File: src/rtl/vending_pkg.sv
// Shared request modes, error codes and FSM states for the vending core.
// Latency: n/a (declarations only).
// Backpressure: n/a.
package vending_pkg;

    localparam logic [1:0] MODE_QUERY    = 2'd0;
    localparam logic [1:0] MODE_BUY      = 2'd1;
    localparam logic [1:0] MODE_RESTOCK  = 2'd2;
    localparam logic [1:0] MODE_SETPRICE = 2'd3;

    localparam logic [2:0] ERR_NONE      = 3'd0;
    localparam logic [2:0] ERR_BADTYPE   = 3'd1;
    localparam logic [2:0] ERR_ZEROQTY   = 3'd2;
    localparam logic [2:0] ERR_NOSTOCK   = 3'd3;
    localparam logic [2:0] ERR_NOMONEY   = 3'd4;
    localparam logic [2:0] ERR_OVERSTOCK = 3'd5;
    localparam logic [2:0] ERR_BANKFULL  = 3'd6;
    localparam logic [2:0] ERR_ZEROPRICE = 3'd7;

    typedef enum logic [1:0] {
        S_IDLE   = 2'd0,
        S_CHECK  = 2'd1,
        S_COMMIT = 2'd2,
        S_RESP   = 2'd3
    } state_t;

endpackage

File: src/rtl/vending_slot_bank.sv
// Per-slot stock and price registers with one read port and one commit port.
// Latency: combinational read, write visible the cycle after wr_en.
// Backpressure: none; out-of-range read index returns zeros.
module vending_slot_bank
    import vending_pkg::*;
#(
    parameter int N_TYPES       = 8,
    parameter int TYPE_W        = 3,
    parameter int QTY_W         = 4,
    parameter int MONEY_W       = 7,
    parameter int PRICE_DEFAULT = 5
) (
    input  logic               clk,
    input  logic               reset,
    input  logic [TYPE_W-1:0]  rd_type,
    output logic [QTY_W-1:0]   rd_stock,
    output logic [MONEY_W-1:0] rd_price,
    input  logic               wr_en,
    input  logic [TYPE_W-1:0]  wr_type,
    input  logic [QTY_W-1:0]   wr_stock,
    input  logic [MONEY_W-1:0] wr_price
);

    logic [QTY_W-1:0]   stock_q [N_TYPES];
    logic [MONEY_W-1:0] price_q [N_TYPES];

    always_ff @(posedge clk) begin
        if (reset) begin
            for (int i = 0; i < N_TYPES; i++) begin
                stock_q[i] <= '0;
                price_q[i] <= MONEY_W'(PRICE_DEFAULT);
            end
        end else if (wr_en) begin
            for (int i = 0; i < N_TYPES; i++) begin
                if (TYPE_W'(i) == wr_type) begin
                    stock_q[i] <= wr_stock;
                    price_q[i] <= wr_price;
                end
            end
        end
    end

    always_comb begin
        rd_stock = '0;
        rd_price = '0;
        for (int i = 0; i < N_TYPES; i++) begin
            if (TYPE_W'(i) == rd_type) begin
                rd_stock = stock_q[i];
                rd_price = price_q[i];
            end
        end
    end

endmodule

File: src/rtl/vending_core_param.sv
// Multi-slot vending engine: query/buy/restock/set_price against slot bank and cash register.
// Latency: resp_valid 3 cycles after the accepting edge; one request per 4 cycles.
// Backpressure: req_ready low outside IDLE; requests offered while busy are ignored.
module vending_core_param
    import vending_pkg::*;
#(
    parameter int N_TYPES       = 8,
    parameter int TYPE_W        = 3,
    parameter int QTY_W         = 4,
    parameter int MAX_STOCK     = 15,
    parameter int MONEY_W       = 7,
    parameter int BANK_W        = 12,
    parameter int PRICE_DEFAULT = 5
) (
    input  logic               clk,
    input  logic               reset,
    input  logic               req_valid,
    output logic               req_ready,
    input  logic [1:0]         mode,
    input  logic [TYPE_W-1:0]  supply_type,
    input  logic [QTY_W-1:0]   customer_amount,
    input  logic [MONEY_W-1:0] customer_money,
    output logic               resp_valid,
    output logic [2:0]         error,
    output logic [MONEY_W-1:0] change,
    output logic [QTY_W-1:0]   stock_out,
    output logic [BANK_W-1:0]  machineMoney
);

    localparam int COST_W = MONEY_W + QTY_W;
    localparam int SUM_W  = ((BANK_W > COST_W) ? BANK_W : COST_W) + 1;
    localparam logic [SUM_W-1:0] BANK_MAX = {{(SUM_W-BANK_W){1'b0}}, {BANK_W{1'b1}}};

    state_t state_q, state_d;

    logic [1:0]         mode_q;
    logic [TYPE_W-1:0]  type_q;
    logic [QTY_W-1:0]   amt_q;
    logic [MONEY_W-1:0] money_q;

    logic [QTY_W-1:0]   rd_stock;
    logic [MONEY_W-1:0] rd_price;
    logic [COST_W-1:0]  cost;
    logic               type_ok;

    logic [2:0]         err_d, err_q;
    logic [QTY_W-1:0]   new_stock_d, new_stock_q;
    logic [MONEY_W-1:0] new_price_d, new_price_q;
    logic [MONEY_W-1:0] change_d, change_q;
    logic [BANK_W-1:0]  new_bank_d, new_bank_q;
    logic [BANK_W-1:0]  bank_q;

    vending_slot_bank #(
        .N_TYPES      (N_TYPES),
        .TYPE_W       (TYPE_W),
        .QTY_W        (QTY_W),
        .MONEY_W      (MONEY_W),
        .PRICE_DEFAULT(PRICE_DEFAULT)
    ) u_slots (
        .clk     (clk),
        .reset   (reset),
        .rd_type (type_q),
        .rd_stock(rd_stock),
        .rd_price(rd_price),
        .wr_en   ((state_q == S_COMMIT) && (err_q == ERR_NONE)),
        .wr_type (type_q),
        .wr_stock(new_stock_q),
        .wr_price(new_price_q)
    );

    assign req_ready = (state_q == S_IDLE);
    assign type_ok   = (int'(type_q) < N_TYPES);
    assign cost      = COST_W'(rd_price) * COST_W'(amt_q);

    always_comb begin
        state_d = state_q;
        case (state_q)
            S_IDLE:   if (req_valid) state_d = S_CHECK;
            S_CHECK:  state_d = S_COMMIT;
            S_COMMIT: state_d = S_RESP;
            S_RESP:   state_d = S_IDLE;
            default:  state_d = S_IDLE;
        endcase
    end

    // Error priority chain; first match wins.
    always_comb begin
        err_d       = ERR_NONE;
        new_stock_d = rd_stock;
        new_price_d = rd_price;
        new_bank_d  = bank_q;
        change_d    = (mode_q == MODE_BUY) ? money_q : '0;
        if (!type_ok)
            err_d = ERR_BADTYPE;
        else if ((mode_q == MODE_BUY || mode_q == MODE_RESTOCK) && amt_q == '0)
            err_d = ERR_ZEROQTY;
        else if (mode_q == MODE_BUY && amt_q > rd_stock)
            err_d = ERR_NOSTOCK;
        else if (mode_q == MODE_BUY && COST_W'(money_q) < cost)
            err_d = ERR_NOMONEY;
        else if (mode_q == MODE_RESTOCK &&
                 (QTY_W+1)'(rd_stock) + (QTY_W+1)'(amt_q) > (QTY_W+1)'(MAX_STOCK))
            err_d = ERR_OVERSTOCK;
        else if (mode_q == MODE_BUY && SUM_W'(bank_q) + SUM_W'(cost) > BANK_MAX)
            err_d = ERR_BANKFULL;
        else if (mode_q == MODE_SETPRICE && money_q == '0)
            err_d = ERR_ZEROPRICE;

        if (err_d == ERR_NONE) begin
            case (mode_q)
                MODE_BUY: begin
                    new_stock_d = rd_stock - amt_q;
                    new_bank_d  = bank_q + BANK_W'(cost);
                    change_d    = money_q - MONEY_W'(cost);
                end
                MODE_RESTOCK:  new_stock_d = rd_stock + amt_q;
                MODE_SETPRICE: new_price_d = money_q;
                default: ;
            endcase
        end
    end

    always_ff @(posedge clk) begin
        if (reset) begin
            state_q      <= S_IDLE;
            mode_q       <= MODE_QUERY;
            type_q       <= '0;
            amt_q        <= '0;
            money_q      <= '0;
            err_q        <= ERR_NONE;
            new_stock_q  <= '0;
            new_price_q  <= '0;
            change_q     <= '0;
            new_bank_q   <= '0;
            bank_q       <= '0;
            resp_valid   <= 1'b0;
            error        <= ERR_NONE;
            change       <= '0;
            stock_out    <= '0;
            machineMoney <= '0;
        end else begin
            state_q    <= state_d;
            resp_valid <= 1'b0;
            if (state_q == S_IDLE && req_valid) begin
                mode_q  <= mode;
                type_q  <= supply_type;
                amt_q   <= customer_amount;
                money_q <= customer_money;
            end
            if (state_q == S_CHECK) begin
                err_q       <= err_d;
                new_stock_q <= new_stock_d;
                new_price_q <= new_price_d;
                change_q    <= change_d;
                new_bank_q  <= new_bank_d;
            end
            if (state_q == S_COMMIT && err_q == ERR_NONE)
                bank_q <= new_bank_q;
            // Slot bank already holds the committed stock when RESP samples it.
            if (state_q == S_RESP) begin
                resp_valid   <= 1'b1;
                error        <= err_q;
                change       <= change_q;
                stock_out    <= rd_stock;
                machineMoney <= bank_q;
            end
        end
    end

endmodule

File: config.mk
export PLATFORM = ihp-sg13g2
export DESIGN_NAME = vending_core_param
export DESIGN_NICKNAME = d
export VERILOG_FILES = /design/src/rtl/vending_pkg.sv /design/src/rtl/vending_slot_bank.sv /design/src/rtl/vending_core_param.sv
export SDC_FILE = /design/constraint.sdc
export NUM_CORES = 1
export LEC_CHECK = 0
export ABC_AREA = 1
export BUFFER_PORTS_ARGS = -buffer_cell sg13g2_buf_2
export CORE_MARGIN = 30
export CORE_UTILIZATION = 60
export DETAILED_ROUTE_END_ITERATION = 16
export HOLD_SLACK_MARGIN = 0.08
export PLACE_DENSITY = 0.86
export SETUP_SLACK_MARGIN = 0.5
export SYNTH_ARGS = -nofsm -noshare
export SYNTH_HDL_FRONTEND = slang
export SYNTH_SLANG_ARGS = --single-unit
export TNS_END_PERCENT = 30
File: constraint.sdc
create_clock -name clk -period 3.7 [get_ports clk]
set_input_delay 0 -clock clk [delete_from_list [all_inputs] [get_ports clk]]
set_output_delay 0 -clock clk [all_outputs]
set_load 0.03 [all_outputs]
# Word level (Yosys, flattened, before mapping)
# Memory sizes are Yosys's and may differ from the RTL's.
# Index checks and enable logic that the tools add are counted.
# op_classes
bitwise	16
n_mux	84
n_mul	1
n_lt_le_gt_ge	4
eq_ne	14
reduce_logical	15
addsub	6
# ops
operator	n
$mux W7	21
$mux W4	17
$mux W1	35
$mux W12	2
$mux W3	6
$or A1 B1 Y1	16
$add A12 B11 Y13	1
$gt A13 B12 Y1 const B	1
$add A12 B11 Y12	1
$eq A3 B3 Y1 const A	4
$lt A7 B11 Y1	1
$mul A7 B4 Y11	1
$logic_not A3 Y1	3
$eq A2 B2 Y1 const B	4
$logic_and A1 B1 Y1	8
$pmux W2 S4	1
$pmux W4 S2	1
$logic_not A7 Y1	1
$sub A7 B7 Y7	1
$eq A2 B3 Y1 const A	2
$add A4 B4 Y5	1
$gt A5 B4 Y1 const B	1
$add A4 B4 Y4	1
$eq A2 B1 Y1 const B	2
8 further kinds	8
# totals
reg_bits	90
inputBits	19
mem_bits_rw	88
elab_cells	158
n_memories	2
# memory_table
memory	depth	word_bits	read_ports	rd_clocked_by_memory_dff	write_ports	line_no	rtl
u_slots.price_q	8	7	8	0	8	vending_slot_bank.sv:25	logic [MONEY_W-1:0] price_q [N_TYPES];
u_slots.stock_q	8	4	8	0	8	vending_slot_bank.sv:24	logic [QTY_W-1:0] stock_q [N_TYPES];

# Logic depth before layout (Yosys ltp)
# Gate-level depths: netlist (run 1).
# depth
ltp_word	20
ltp_mapped	46
ltp_nobuf	44

# Modules after synthesis
# A second synthesis (run 1) with hierarchy kept.
# unflattened
cells_unflattened	1332
hier_area_um2	18635.4
# by_module_without_submodules
mod	area_each_um2	n_inst	seq_area_each_um2	cells_each
vending_core_param	10425.5	1	4409.0	769
vending_slot_bank	8209.9	1	4311.0	563

# Worst setup path before layout (run 1)
# Ideal clock, no wire load.
# synth_timing
kind	reg2reg
start	register type_q[1]
end	register new_bank_q[2]
path_slack_ns	0.644
arrival_ns	2.929
stages_incl_launch_ff	40
path_cell_list	dfrbpq_1 > buf_16 > nand2_2 > nor2_2 > buf_8 > inv_1 > o21ai_1 > nor2_1 > nand2_2 > nand2_1 > nand3b_1 > inv_1 > nor2b_2 > xnor2_1 > xnor2_1 > xnor2_1 > nor3_1 > nor2_2 > [... 4 more ...] > nand2_2 > nand2_2 > nand2_1 > nand2_2 > nand2_1 > nand2_2 > nand2_2 > nand2_2 > nand2_1 > nand2_2 > nand2_2 > nand2b_1 > nor2_2 > nand3_1 > buf_4 > nand2_1 > nand3_1 > a21oi_1
# synth_via
elab_chain_cells	20
# synth_rtl
element	line_no	rtl
start, declared	vending_core_param.sv:37	logic [TYPE_W-1:0] type_q;
start signal, assigned	vending_core_param.sv:146	type_q <= supply_type;
$logic_not A3 Y1	vending_slot_bank.sv:47	if (TYPE_W'(i) == rd_type) begin
$mux W7 (8 in series)	vending_slot_bank.sv:47	
$mul A7 B4 Y11	vending_core_param.sv:73	assign cost = COST_W'(rd_price) * COST_W'(amt_q);
$add A12 B11 Y13	vending_core_param.sv:104	else if (mode_q == MODE_BUY && SUM_W'(bank_q) + SUM_W'(cost) > BANK_MAX)
$gt A13 B12 Y1	vending_core_param.sv:104	
$logic_and A1 B1 Y1	vending_core_param.sv:104	
$mux W3	vending_core_param.sv:104	
$mux W3	vending_core_param.sv:101	else if (mode_q == MODE_RESTOCK &&
$mux W3	vending_core_param.sv:99	else if (mode_q == MODE_BUY && COST_W'(money_q) < cost)
$mux W3	vending_core_param.sv:97	else if (mode_q == MODE_BUY && amt_q > rd_stock)
$mux W3	vending_core_param.sv:95	else if ((mode_q == MODE_BUY || mode_q == MODE_RESTOCK) && amt_q == '0)
$logic_not A3 Y1	vending_core_param.sv:109	if (err_d == ERR_NONE) begin
$mux W12 (*)	vending_core_param.sv:109	
end signal, assigned	vending_core_param.sv:155	new_bank_q <= new_bank_d;
end, declared	vending_core_param.sv:50	logic [BANK_W-1:0] new_bank_d, new_bank_q;
# Mark *: on every way between the ends. The rest lies on a longest branch, timed or not.
# A chain may end at the register's enable or synchronous reset.

# Final worst setup path (run 1)
# layout_timing
start	register type_q[0]
end	register new_stock_q[0]
# layout_via
elab_chain_cells	20
# layout_rtl
element	line_no	rtl
$logic_not A3 Y1	vending_slot_bank.sv:47	
$mux W7 (8 in series)	vending_slot_bank.sv:47	
$mul A7 B4 Y11	vending_core_param.sv:73	
$add A12 B11 Y13	vending_core_param.sv:104	
$gt A13 B12 Y1	vending_core_param.sv:104	
$logic_and A1 B1 Y1	vending_core_param.sv:104	
$mux W3	vending_core_param.sv:104	
$mux W3	vending_core_param.sv:101	
$mux W3	vending_core_param.sv:99	
$mux W3	vending_core_param.sv:97	
$mux W3	vending_core_param.sv:95	
$logic_not A3 Y1	vending_core_param.sv:109	
$mux W4 (*)	vending_core_param.sv:109	
end signal, assigned	vending_core_param.sv:152	new_stock_q <= new_stock_d;
end, declared	vending_core_param.sv:47	logic [QTY_W-1:0] new_stock_d, new_stock_q;
# Marks and branches as above.

==> results.md, run 1 <==
- Ports: 47
- Syn Area/Cell: ~14 um^2
- Leakage: 0.582 uW
- Input/output buffers: 46
- Hold WC Path Type: in2reg
- Share of cells above drive strength 1: 16.0%
- Via count: 11,000
- Comb power frac: between 10% and 20%
- Initial DRC count: 1,057
- Worst slew pin tran: about 0.45 ns
- Outcome: finished, violations left
- Mux cell area share after synthesis: 0%
- Global Route Usage Sum: 10.4%
- Max-fanout violation count: 1
- DP Area: ~20,000 um^2
- Setup TNS: -11.07 ns
- Setup CP Type: reg2reg
- WP buf/inv: 5
- Root Driver: buf_8
- Mapped Area: 17,900 um^2
- Final setup violation count: 31
- Via-to-Cell Ratio: 6.45
- Slowest stage cell on the critical path: nand3_1
- Gpl congestion: 0.507
- Endpoints failing hold: 0
- Layout area overhead: 29.2%
- Final Cell Area: approximately 23,000 um^2
- CORE AREA: 29,300 um^2
- Drt pass-1 iters: 5
- Crit end category: register
- DR WL/cell: 28.7 um
- First-pass GRT wire length: 66,200 um
- Gr ovfl total: 0
- Cell depth of the worst flop-to-flop path: 38
- Crit path capture: new_stock_q[0]
- Sequential area share after synthesis: 48.6%
- Max Clk Rate: around 0.24 GHz
- Max_slew headroom: 82.1%
- Number of synthesized register bits: 178
- DRC viols: 0
- Most common cell in the synthesized netlist: nand2_1
- Die X: 233 um
- Violated checks: fanout limit, setup timing
- Post-synthesis xor/xnor area fraction: 4.29%
- Hpwl dp: 29,500 um
- Top delay family on crit path: simple AND/OR/NAND/NOR gates
- Clock buffer depth: 3
- Sequential power share: 51.6%
- CTS tree: built
- Sw Share: 20.6%
- Clock skew: roughly 0.010 ns
- Post-Route WL: 49,200 um
- Die ar.: 54,200 um^2
- Largest fanout on the critical path: 7
- Tapcell count: 0
- Top post-synthesis cells by count: 273 x nand2_1, 178 x dfrbpq_1, 164 x o21ai_1
- Largest family of logic cells by synthesized area: simple AND/OR/NAND/NOR gates
- Clk pwr share: between 30% and 40%
- Stages on the worst setup path: 38
- Worst-skew pair later-pin latency: about 0.38 ns
- Cts bufs inserted: 49
- R2R setup slack: -0.47 ns
- Most common cell on crit path: nand2_2
- Filler instances: 1,013
- Post-DRT Antenna Nets: 0
- Setup crit start: type_q[0]
- Worst Path Required: 3.93 ns
- Fin util: 79.0%
- Startpoint types: register
- Top cell type's share of synthesized area: 48.6%
- Total of max-cap violations: 0
- Area contributors post-synth: dfrbpq_1 49%, nand2_1 11%, o21ai_1 8.3%, a21oi_1 4.2%, inv_1 3.6%
- Reg2reg start: type_q[0]
- CTS sink cnt: approximately 180
- Pin count of the biggest net entering global routing: 17
- Min Tclk post-route: 4.17 ns
- Starting Density: 61.2%
- Post-Syn Instances: 1,246
- Period utilisation layout: 113%
- RSZ-0062 raised after global routing: yes
- Post-synth cell types: 34
- H-tree levels: 5
- Post-layout worst setup margin: -0.473 ns
- Psw: 1100 uW
- Yosys warns: 1
- Simple-Gate Fraction of Synth Area: 25.1%
- Compound-Gate Fraction of Synth Area: ~15%
- NumNets Final: 1,720
- Slowest cell delay on critical path: approximately 0.28 ns
- # rows: 45
- R2R Path End: new_stock_q[0]
- Die outline height: 233 um
- Synth Flop Type: dfrbpq_1
- Vias in the first global route: 9,668
- Antenna cell count: 0
- P_int: 4210 uW
- Number of antenna violations at the first check in global routing: 0
- Reg clk slew, reported paths: 0.03 ns
- Fin. max-slew vios: 0
- Dominant cell type by area after synthesis: dfrbpq_1
- Max rail drop VDD: 5.31 mV
- Pwr/cell area: 229 nW/um^2
- Worst Path Arrival: 4.40 ns
==> kinds of logic (layout without fill, tap and decap cells) <==
logic type / after synthesis / in the layout
other cells: 1 / 178
buf+inv: 189 / 479
xor+xnor: 53 / 53
simple gates: 548 / 548
flops: 178 / 178
compound gates: 277 / 277
==> tightest hold or removal path: stages <==
cell and delay (ns):
dlygate4sd3_1 0.35, buf_2 0.08, o21ai_1 0.06, a21oi_1 0.04
==> flip-flops by register name, indices dropped and copies added, names as in the netlist <==
| signal | cells |
|---|---|
| change | 7 |
| error | 3 |
| type_q | 3 |
| stock_out | 4 |
| u_slots.stock_q | 32 |
| u_slots.price_q | 56 |
| err_q | 3 |
| new_price_q | 7 |
| money_q | 7 |
| resp_valid | 1 |
| machineMoney | 12 |
| new_bank_q | 12 |
| new_stock_q | 4 |
| change_q | 7 |
| state_q | 2 |
| amt_q | 4 |
| bank_q | 12 |
| mode_q | 2 |
==> layer usage <==
layer | part of all wire [%] | GRT usage [%] | wire [um] | vias to the layer above
Metal4 | 15 | 1.12 | 7580 | 49
Metal5 | 0.61 | 0.0508 | 302 | -
Metal3 | 39 | 15.5 | 19000 | 1041
Metal1 | - | - | - | 4943
Metal2 | 45 | 26.2 | 22300 | 5014
==> worst min path at each step <==
stage	from	endpoint	slack, ns	cells after the start
global placement	req_valid	state_q[0]	0.21	3
detailed placement	customer_money[2]	money_q[2]	0.21	3
floorplan	req_valid	state_q[0]	0.11	2
CTS	customer_amount[3]	amt_q[3]	0.18	4
global route	mode[0]	mode_q[0]	0.19	4
finish	mode[0]	mode_q[0]	0.21	4
==> metrics by stage <==
stage | total power, uW | setup WS (ns) | cells | hold WS (ns)
after floorplan | 3070 | 0.644 | 1423 | 0.111
after global placement | 3170 | 0.113 | 1498 | 0.205
after detailed placement | 3180 | -0.0639 | 1498 | 0.212
after CTS | 5170 | 0.169 | 1658 | 0.184
after global routing | 5430 | -0.684 | 1713 | 0.189
final | 5310 | -0.473 | 1713 | 0.213
==> power by group through the flow <==
stage / logic [uW] / clock network, uW / registers [uW]
detailed placement: 430 / 0 / 2750
global route: 649 / 2040 / 2740
global placement: 418 / 0 / 2750
floorplan: 329 / 0 / 2740
CTS: 504 / 1930 / 2730
finish: 613 / 1950 / 2740
==> final cells by class <==
cell class / instances / area (um^2) / area share, %
multi-input cells: 878 / 8170 / 35.3
inverters: 126 / 720 / 3.11
clock inverters: 14 / 76.2 / 0.329
repair buffers: 290 / 2670 / 11.5
flip-flops and latches: 178 / 8730 / 37.7
tie cells: 178 / 1290 / 5.58
clock buffers: 49 / 1500 / 6.49
==> timing repair <==
item / CTS / global route
endpoints found under the setup margin: 32 / 32
hold buffers: 20 / 0
gates resized for setup: 54 / 64
endpoints found under the hold margin: 32 / 0
setup buffers: 77 / 55
pin swaps: 44 / 80
==> cell usage in the layout (no fill, tap or decap), types with 14 or more instances in the layout <==
master and count:
nand2_2 68, o21ai_1 164, nand2_1 232, nor2b_1 25
nor2_2 27, buf_2 72, nor2_1 72, inv_1 131
buf_16 16, buf_1 180, xnor2_1 40, nand3_1 66
buf_8 47, nand4_1 19, dfrbpq_1 175, a21oi_1 72
tiehi 178, a22oi_1 15, a21oi_2 14, dlygate4sd3_1 20
No activity file was read; power rests on OpenSTA's default activity.
==> run 2, diff against run 1 <==
--- a/config.mk
+++ b/config.mk
@@ -7,11 +7,14 @@
 export LEC_CHECK = 0
 export ABC_AREA = 1
 export BUFFER_PORTS_ARGS = -buffer_cell sg13g2_buf_2
+export CELL_PAD_IN_SITES_DETAIL_PLACEMENT = 0
+export CELL_PAD_IN_SITES_GLOBAL_PLACEMENT = 1
 export CORE_MARGIN = 30
-export CORE_UTILIZATION = 60
+export CORE_UTILIZATION = 49
 export DETAILED_ROUTE_END_ITERATION = 16
 export HOLD_SLACK_MARGIN = 0.08
-export PLACE_DENSITY = 0.86
+export PLACE_DENSITY = 0.88
+export REMOVE_ABC_BUFFERS = 1
 export SETUP_SLACK_MARGIN = 0.5
 export SYNTH_ARGS = -nofsm -noshare
 export SYNTH_HDL_FRONTEND = slang
==> results.md, run 2 (synthesis results as in run 1) <==
- Outcome: finished, violations left
- Violated checks: fanout limit, setup timing
- Pin count of the biggest net entering global routing: 17
- Max Clk Rate: between 0.2 and 0.3 GHz
- Pwr/cell area: 233 nW/um^2
- Layout area overhead: 25.3%
- Number of antenna violations at the first check in global routing: 0
- Total of max-cap violations: 0
- Gpl congestion: about 0.49
- Metal2 Use GR: 19.3%
- CTS tree: built
- Worst slew pin tran: 0.490 ns
- Tapcell count: 0
- Pre-CTS setup slack: -0.183 ns
- Drt pass-1 iters: 5
- NumNets Final: 1,662
- Top Registers: u_slots.price_q x56, u_slots.stock_q x32
- Clock skew: 0.00938 ns
- Worst-skew pair later-pin latency: 0.38 ns
- Period utilisation layout: 102%
- P_int: 4210 uW
- Commonest cells after routing, fill and taps aside: 250 x nand2_1, 178 x tiehi, 175 x dfrbpq_1
- Reg clk slew, reported paths: 0.03 ns
- Final setup violation count: 24
- Max FFs per register: 56
- Worst Path Required: approximately 4.0 ns
- Max rail drop VDD: 4.10 mV
- Most common cell after layout, fill and taps aside: nand2_1
- Slowest stage cell on the critical path: dfrbpq_2
- DR WL/cell: 23.3 um
- Gr ovfl total: 0
- Metal4 usage in global routing: 0.194%
- GR Util Metal3: 13.9%
- Share of cells above drive strength 1: 13.5%
- Post-DRT Antenna Nets: 0
- Sequential power share: 52.3%
- Vias in the first global route: 9,437
- # rows: 50
- RSZ-0062 raised after global routing: yes
- Largest fanout on the critical path: 7
- Endpoints failing hold: 0
- WHS Path Cells: 4
- Post-Route WL: 38,600 um
- Sw Share: 19.5%
- Clk pwr share: between 30% and 40%
- Psw: 1020 uW
- Max_slew headroom: 80.5%
- CTS sink cnt: around 180
- DRC viols: 0
- Starting Density: 49.7%
- Min Tclk post-route: 3.79 ns
- Most common cell on crit path: buf_1
- Leakage: 0.964 uW
- Global Route Usage Sum: 8.20%
- Die ar.: 63,100 um^2
- Hpwl dp: 29,400 um
- Worst Path Arrival: 4.04 ns
- Top reg by flops: u_slots.price_q
- Comb power frac: 10.8%
- Fin. max-slew vios: 0
- Cts bufs inserted: 49
- Die outline height: 251 um
- Crit end category: register
- Root Driver: buf_8
- Cell depth of the worst flop-to-flop path: 40
- H-tree levels: 5
- First-pass GRT wire length: 60,700 um
- Post-layout worst setup margin: -0.0871 ns
- Via count: just over 9,000
- Via-to-Cell Ratio: 5.51
- Die X: around 250 um
- Max-fanout violation count: 1
- Input/output buffers: 46
- Reg2reg start: type_q[1]
- Total Power: roughly 5200 uW
- Slowest cell delay on critical path: 0.23 ns
- Startpoint types: register
- Ports: 47
- CORE AREA: about 36,000 um^2
- Setup crit start: type_q[1]
- Clock buffer depth: 3
- Antenna cell count: 0
- Hold WC Path Type: in2reg
- Hold_sp: customer_money[1]
- Most used routing layer: Metal2
- Initial DRC count: 455
- Setup CP Type: reg2reg
run 2: cell types whose count changed in the layout (fill, tap and decap cells not counted), sizes merged:
cell / change
dlygate4sd3: -1
buf: -57
run 2: path summary, 6_finish.rpt:
path	endpoint	slack, ns
worst min-delay path	money_q[1]	0.20
worst min register to register	change[6]	0.29
worst max register to register	change_q[6]	-0.09
worst max-delay path	change_q[6]	-0.09
run 2: metrics by stage:
step | utilization [%] | cells | instance area (um^2) | hold WS (ns) | TNS [ns]
after floorplan | - | 1360 | 18600 | 0.0527 | 0
after detailed placement | 54.5 | 1496 | 19700 | 0.196 | -3.39
final | 62.2 | 1655 | 22500 | 0.201 | -1.17
after CTS | 61.3 | 1634 | 22100 | 0.170 | 0
after global routing | 62.2 | 1655 | 22500 | 0.163 | -11.17
after global placement | 54.5 | 1496 | 19700 | 0.188 | -1.85
run 2: what timing repair did:
action | 4_1_cts | 5_1_grt
resized for setup | 34 | 35
hold buffers | 19 | 0
setup buffers | 56 | 21
hold endpoints to repair | 35 | 0
pin swaps | 35 | 41
endpoints found under the setup margin | 32 | 32
run 2: worst max-delay path, delay by kind of cell, from the launching register on:
family,cells,cell delay (ns)
flip-flops,1,0.23
AND/OR/NAND/NOR,14,1.27
XOR/XNOR,4,0.58
buffers and inverters,19,1.31
AO/OA/AOI/OAI,3,0.26
run 2: area by class of cell:
type	instances	area, um^2
multi-input combinational	878	8020
sequential	178	8730
timing repair buffer	232	2120
fill	1949	13600
clock buffer	49	1500
tie	178	1290
clock inverter	14	76.2
inverter	126	719
run 2: per-layer routing:
| layer | routed length [um] | vias to the layer above |
|---|---|---|
| Metal5 | 5 | - |
| Metal4 | 1390 | 4 |
| Metal3 | 17800 | 213 |
| Metal2 | 19400 | 4085 |
| Metal1 | - | 4812 |
run 2: power groups by stage:
stage	Clock, uW	Combinational (uW)	Sequential [uW]
2_1_floorplan	0	291	2740
3_5_place_dp	0	430	2750
4_1_cts	1950	503	2730
3_3_place_gp	0	426	2750
5_1_grt	2040	621	2740
6_report	1930	562	2730
==> run 3, diff against run 2 <==
--- a/config.mk
+++ b/config.mk
@@ -9,6 +9,7 @@
 export BUFFER_PORTS_ARGS = -buffer_cell sg13g2_buf_2
 export CELL_PAD_IN_SITES_DETAIL_PLACEMENT = 0
 export CELL_PAD_IN_SITES_GLOBAL_PLACEMENT = 1
+export CORE_ASPECT_RATIO = 1.2
 export CORE_MARGIN = 30
 export CORE_UTILIZATION = 49
 export DETAILED_ROUTE_END_ITERATION = 16
@@ -18,5 +19,6 @@
 export SETUP_SLACK_MARGIN = 0.5
 export SYNTH_ARGS = -nofsm -noshare
 export SYNTH_HDL_FRONTEND = slang
+export SYNTH_HIERARCHICAL = 1
 export SYNTH_SLANG_ARGS = --single-unit
 export TNS_END_PERCENT = 30
==> results.md, run 3 <==
- Max Clk Rate: 0.278 GHz
- Root Driver: buf_8
- R2R setup slack: 0.11 ns
- Number of synthesized register bits: 178
- Dominant cell type by area after synthesis: dfrbpq_1
- Drt pass-1 iters: 4
- Tapcell count: 0
- Crit path capture: new_bank_q[11]
- R2R Path End: new_bank_q[11]
- Final Cell Area: 23,600 um^2
- Syn Area/Cell: around 14 um^2
- First-pass GRT wire length: 60,400 um
- Most common cell after layout, fill and taps aside: nand2_1
- Initial DRC count: 675
- Fin. max-slew vios: 0
- Violated checks: fanout limit
- NumNets Final: 1,818
- DRC viols: 0
- Worst Path Required: 3.95 ns
- Reg2reg start: type_q[2]
- Layout area overhead: 26.5%
- Top delay family on crit path: buffers and inverters
- Antenna cell count: 0
- Top cell type's share of synthesized area: 46.8%
- CTS sink cnt: about 180
- Largest fanout on the critical path: 8
- Ports: 47
- Worst slew pin tran: 0.286 ns
- Post-Syn Instances: 1,332
- Commonest cells after routing, fill and taps aside: 293 x nand2_1, 198 x buf_1, 178 x tiehi
- Synth Flop Type: dfrbpq_1
- Worst-skew pair later-pin latency: 0.38 ns
- Die X: between 200 and 250 um
- DP Area: around 20,000 um^2
- Hold WC Path Type: in2reg
- Number of antenna violations at the first check in global routing: 0
- Slowest stage cell on the critical path: dfrbpq_2
- Gr ovfl total: 0
- Total of max-cap violations: 0
- Post-DRT Antenna Nets: 0
- Hpwl dp: ~29,000 um
- Top reg by flops: u_slots/price_q
- Worst Path Arrival: 3.84 ns
- Vias in the first global route: 9,540
- Area contributors post-synth: dfrbpq_1 47%, nand2_1 13%, o21ai_1 7.5%, inv_1 4.7%, nand3_1 4.5%
- Most common cell on crit path: buf_1
- Cts bufs inserted: 49
- Startpoint types: register
- Via-to-Cell Ratio: 5.34
- DR WL/cell: 21.4 um
- Top post-synthesis cells by count: 329 x nand2_1, 178 x dfrbpq_1, 162 x inv_1
- Gpl congestion: 0.493
- Via count: approximately 9,700
- Die ar.: between 60,000 and 70,000 um^2
- # rows: 56
- Sequential area share after synthesis: 46.8%
- Crit end category: register
- Min Tclk post-route: 3.59 ns
- Post-synth cell types: 33
- CORE AREA: roughly 38,000 um^2
- Stages on the worst setup path: 41
- Pin count of the biggest net entering global routing: 17
- Global Route Usage Sum: 7.70%
- CTS tree: built
- Outcome: finished, violations left
- Mapped Area: ~19,000 um^2
- Starting Density: 49.6%
- Clock buffer depth: 3
- RSZ-0062 raised after global routing: yes
- Total Power: 5200 uW
- Period utilisation layout: 97.1%
- Cell depth of the worst flop-to-flop path: just over 40
- Final setup violation count: 0
- Reg clk slew, reported paths: roughly 0.030 ns
- Yosys warns: 4
- Max FFs per register: 56
- Die outline height: 274 um
- Pwr/cell area: 221 nW/um^2
- Input/output buffers: 46
- Setup TNS: 0 ns
- Endpoints failing hold: 0
- Setup CP Type: reg2reg
- Share of cells above drive strength 1: between 10 and 15%
- Top Registers: u_slots/price_q x56, u_slots/stock_q x32
- Max rail drop VDD: 6.71 mV
- Leakage: 0.990 uW
- Post-Route WL: 38,700 um
- Setup crit start: type_q[2]
- WP buf/inv: 18
- Max_slew headroom: 88.6%
- Slowest cell delay on critical path: 0.20 ns
- Clock skew: 0.0181 ns
- H-tree levels: 5
- Most common cell in the synthesized netlist: nand2_1
- Max-fanout violation count: 1
-- run 3: changes by cell type after synthesis, moves of 6 or more --
cell     delta
nand2_1    +56
inv_1      +44
nand3_1    +26
buf_1      -22
nor2b_1    -20
nand4_1    -13
a21oi_2    +10
buf_4      +10
nand2_2    +10
o21ai_1    -10
a22oi_1     -7
a21o_1      -6
a21oi_1     +6
nor2_1      -6
-- run 3: per-stage QoR --
stage               std cells  util [%]  worst slack, ns  hold WS [ns]
floorplan                1447         -           -0.162        0.0499
global placement         1609      54.3            0.117         0.190
detailed placement       1609      54.3           0.0402         0.200
CTS                      1783      61.7            0.326         0.180
global route             1811      62.7           -0.131         0.170
finish                   1811      62.7            0.108         0.209
-- run 3: logic make-up (layout without fill, tap and decap cells) --
kind of cell	count (synthesis)	count (layout)	synth area share, %
and+or+nand+nor	599	599	26.0
AOI/OAI and AO/OA	266	266	13.4
buffers and inverters	229	532	9.21
DFF	178	178	46.8
xor gates and xnor gates	58	58	4.52
other	2	178	0.0779
-- run 3: worst reg2reg max path, delay by kind of cell (launching register included) --
| kind | cells | stage delay [ns] |
|---|---|---|
| compound gates | 6 | 0.49 |
| simple gates | 14 | 0.89 |
| flops | 1 | 0.20 |
| buf+inv | 18 | 1.46 |
| xor+xnor | 3 | 0.48 |
-- run 3: report_power, final --
| part | internal (uW) | switching, uW |
|---|---|---|
| registers | 2670 | 34.9 |
| clock network | 1290 | 627 |
| logic | 224 | 356 |
-- run 3: worst min path at each step --
stage | from | cells past startpoint | end | slack, ns
floorplan | reset | 1 | new_bank_q[10] | 0.05
global placement | req_valid | 3 | state_q[0] | 0.19
detailed placement | req_valid | 3 | state_q[0] | 0.20
CTS | customer_money[6] | 4 | money_q[6] | 0.18
global route | mode[1] | 4 | mode_q[1] | 0.17
finish | customer_money[6] | 4 | money_q[6] | 0.21
-- run 3: metal layers --
layer   track usage [%]  up-vias  wire length (um)
Metal1                -     5146                 -
Metal2             20.8     4221             22100
Metal3             10.8      298             14500
Metal4            0.296        0              2080
Metal5                0        -                 0
-- run 3: what timing repair did --
action                                 in CTS  in global routing
setup endpoints to repair                  32                 32
endpoints found under the hold margin      23                  0
resized for setup                          47                 47
hold buffers                               19                  0
setup buffers                              92                 28
pin swaps                                  45                 70
-- run 3: layout make-up --
type / instances / area [um^2]
Fill cell: 2057 / 14000
Sequential cell: 178 / 8730
Multi-Input combinational cell: 923 / 8400
Timing Repair Buffer: 301 / 2630
Clock buffer: 49 / 1500
Tie cell: 178 / 1290
Inverter: 168 / 945
Clock inverter: 14 / 76.2
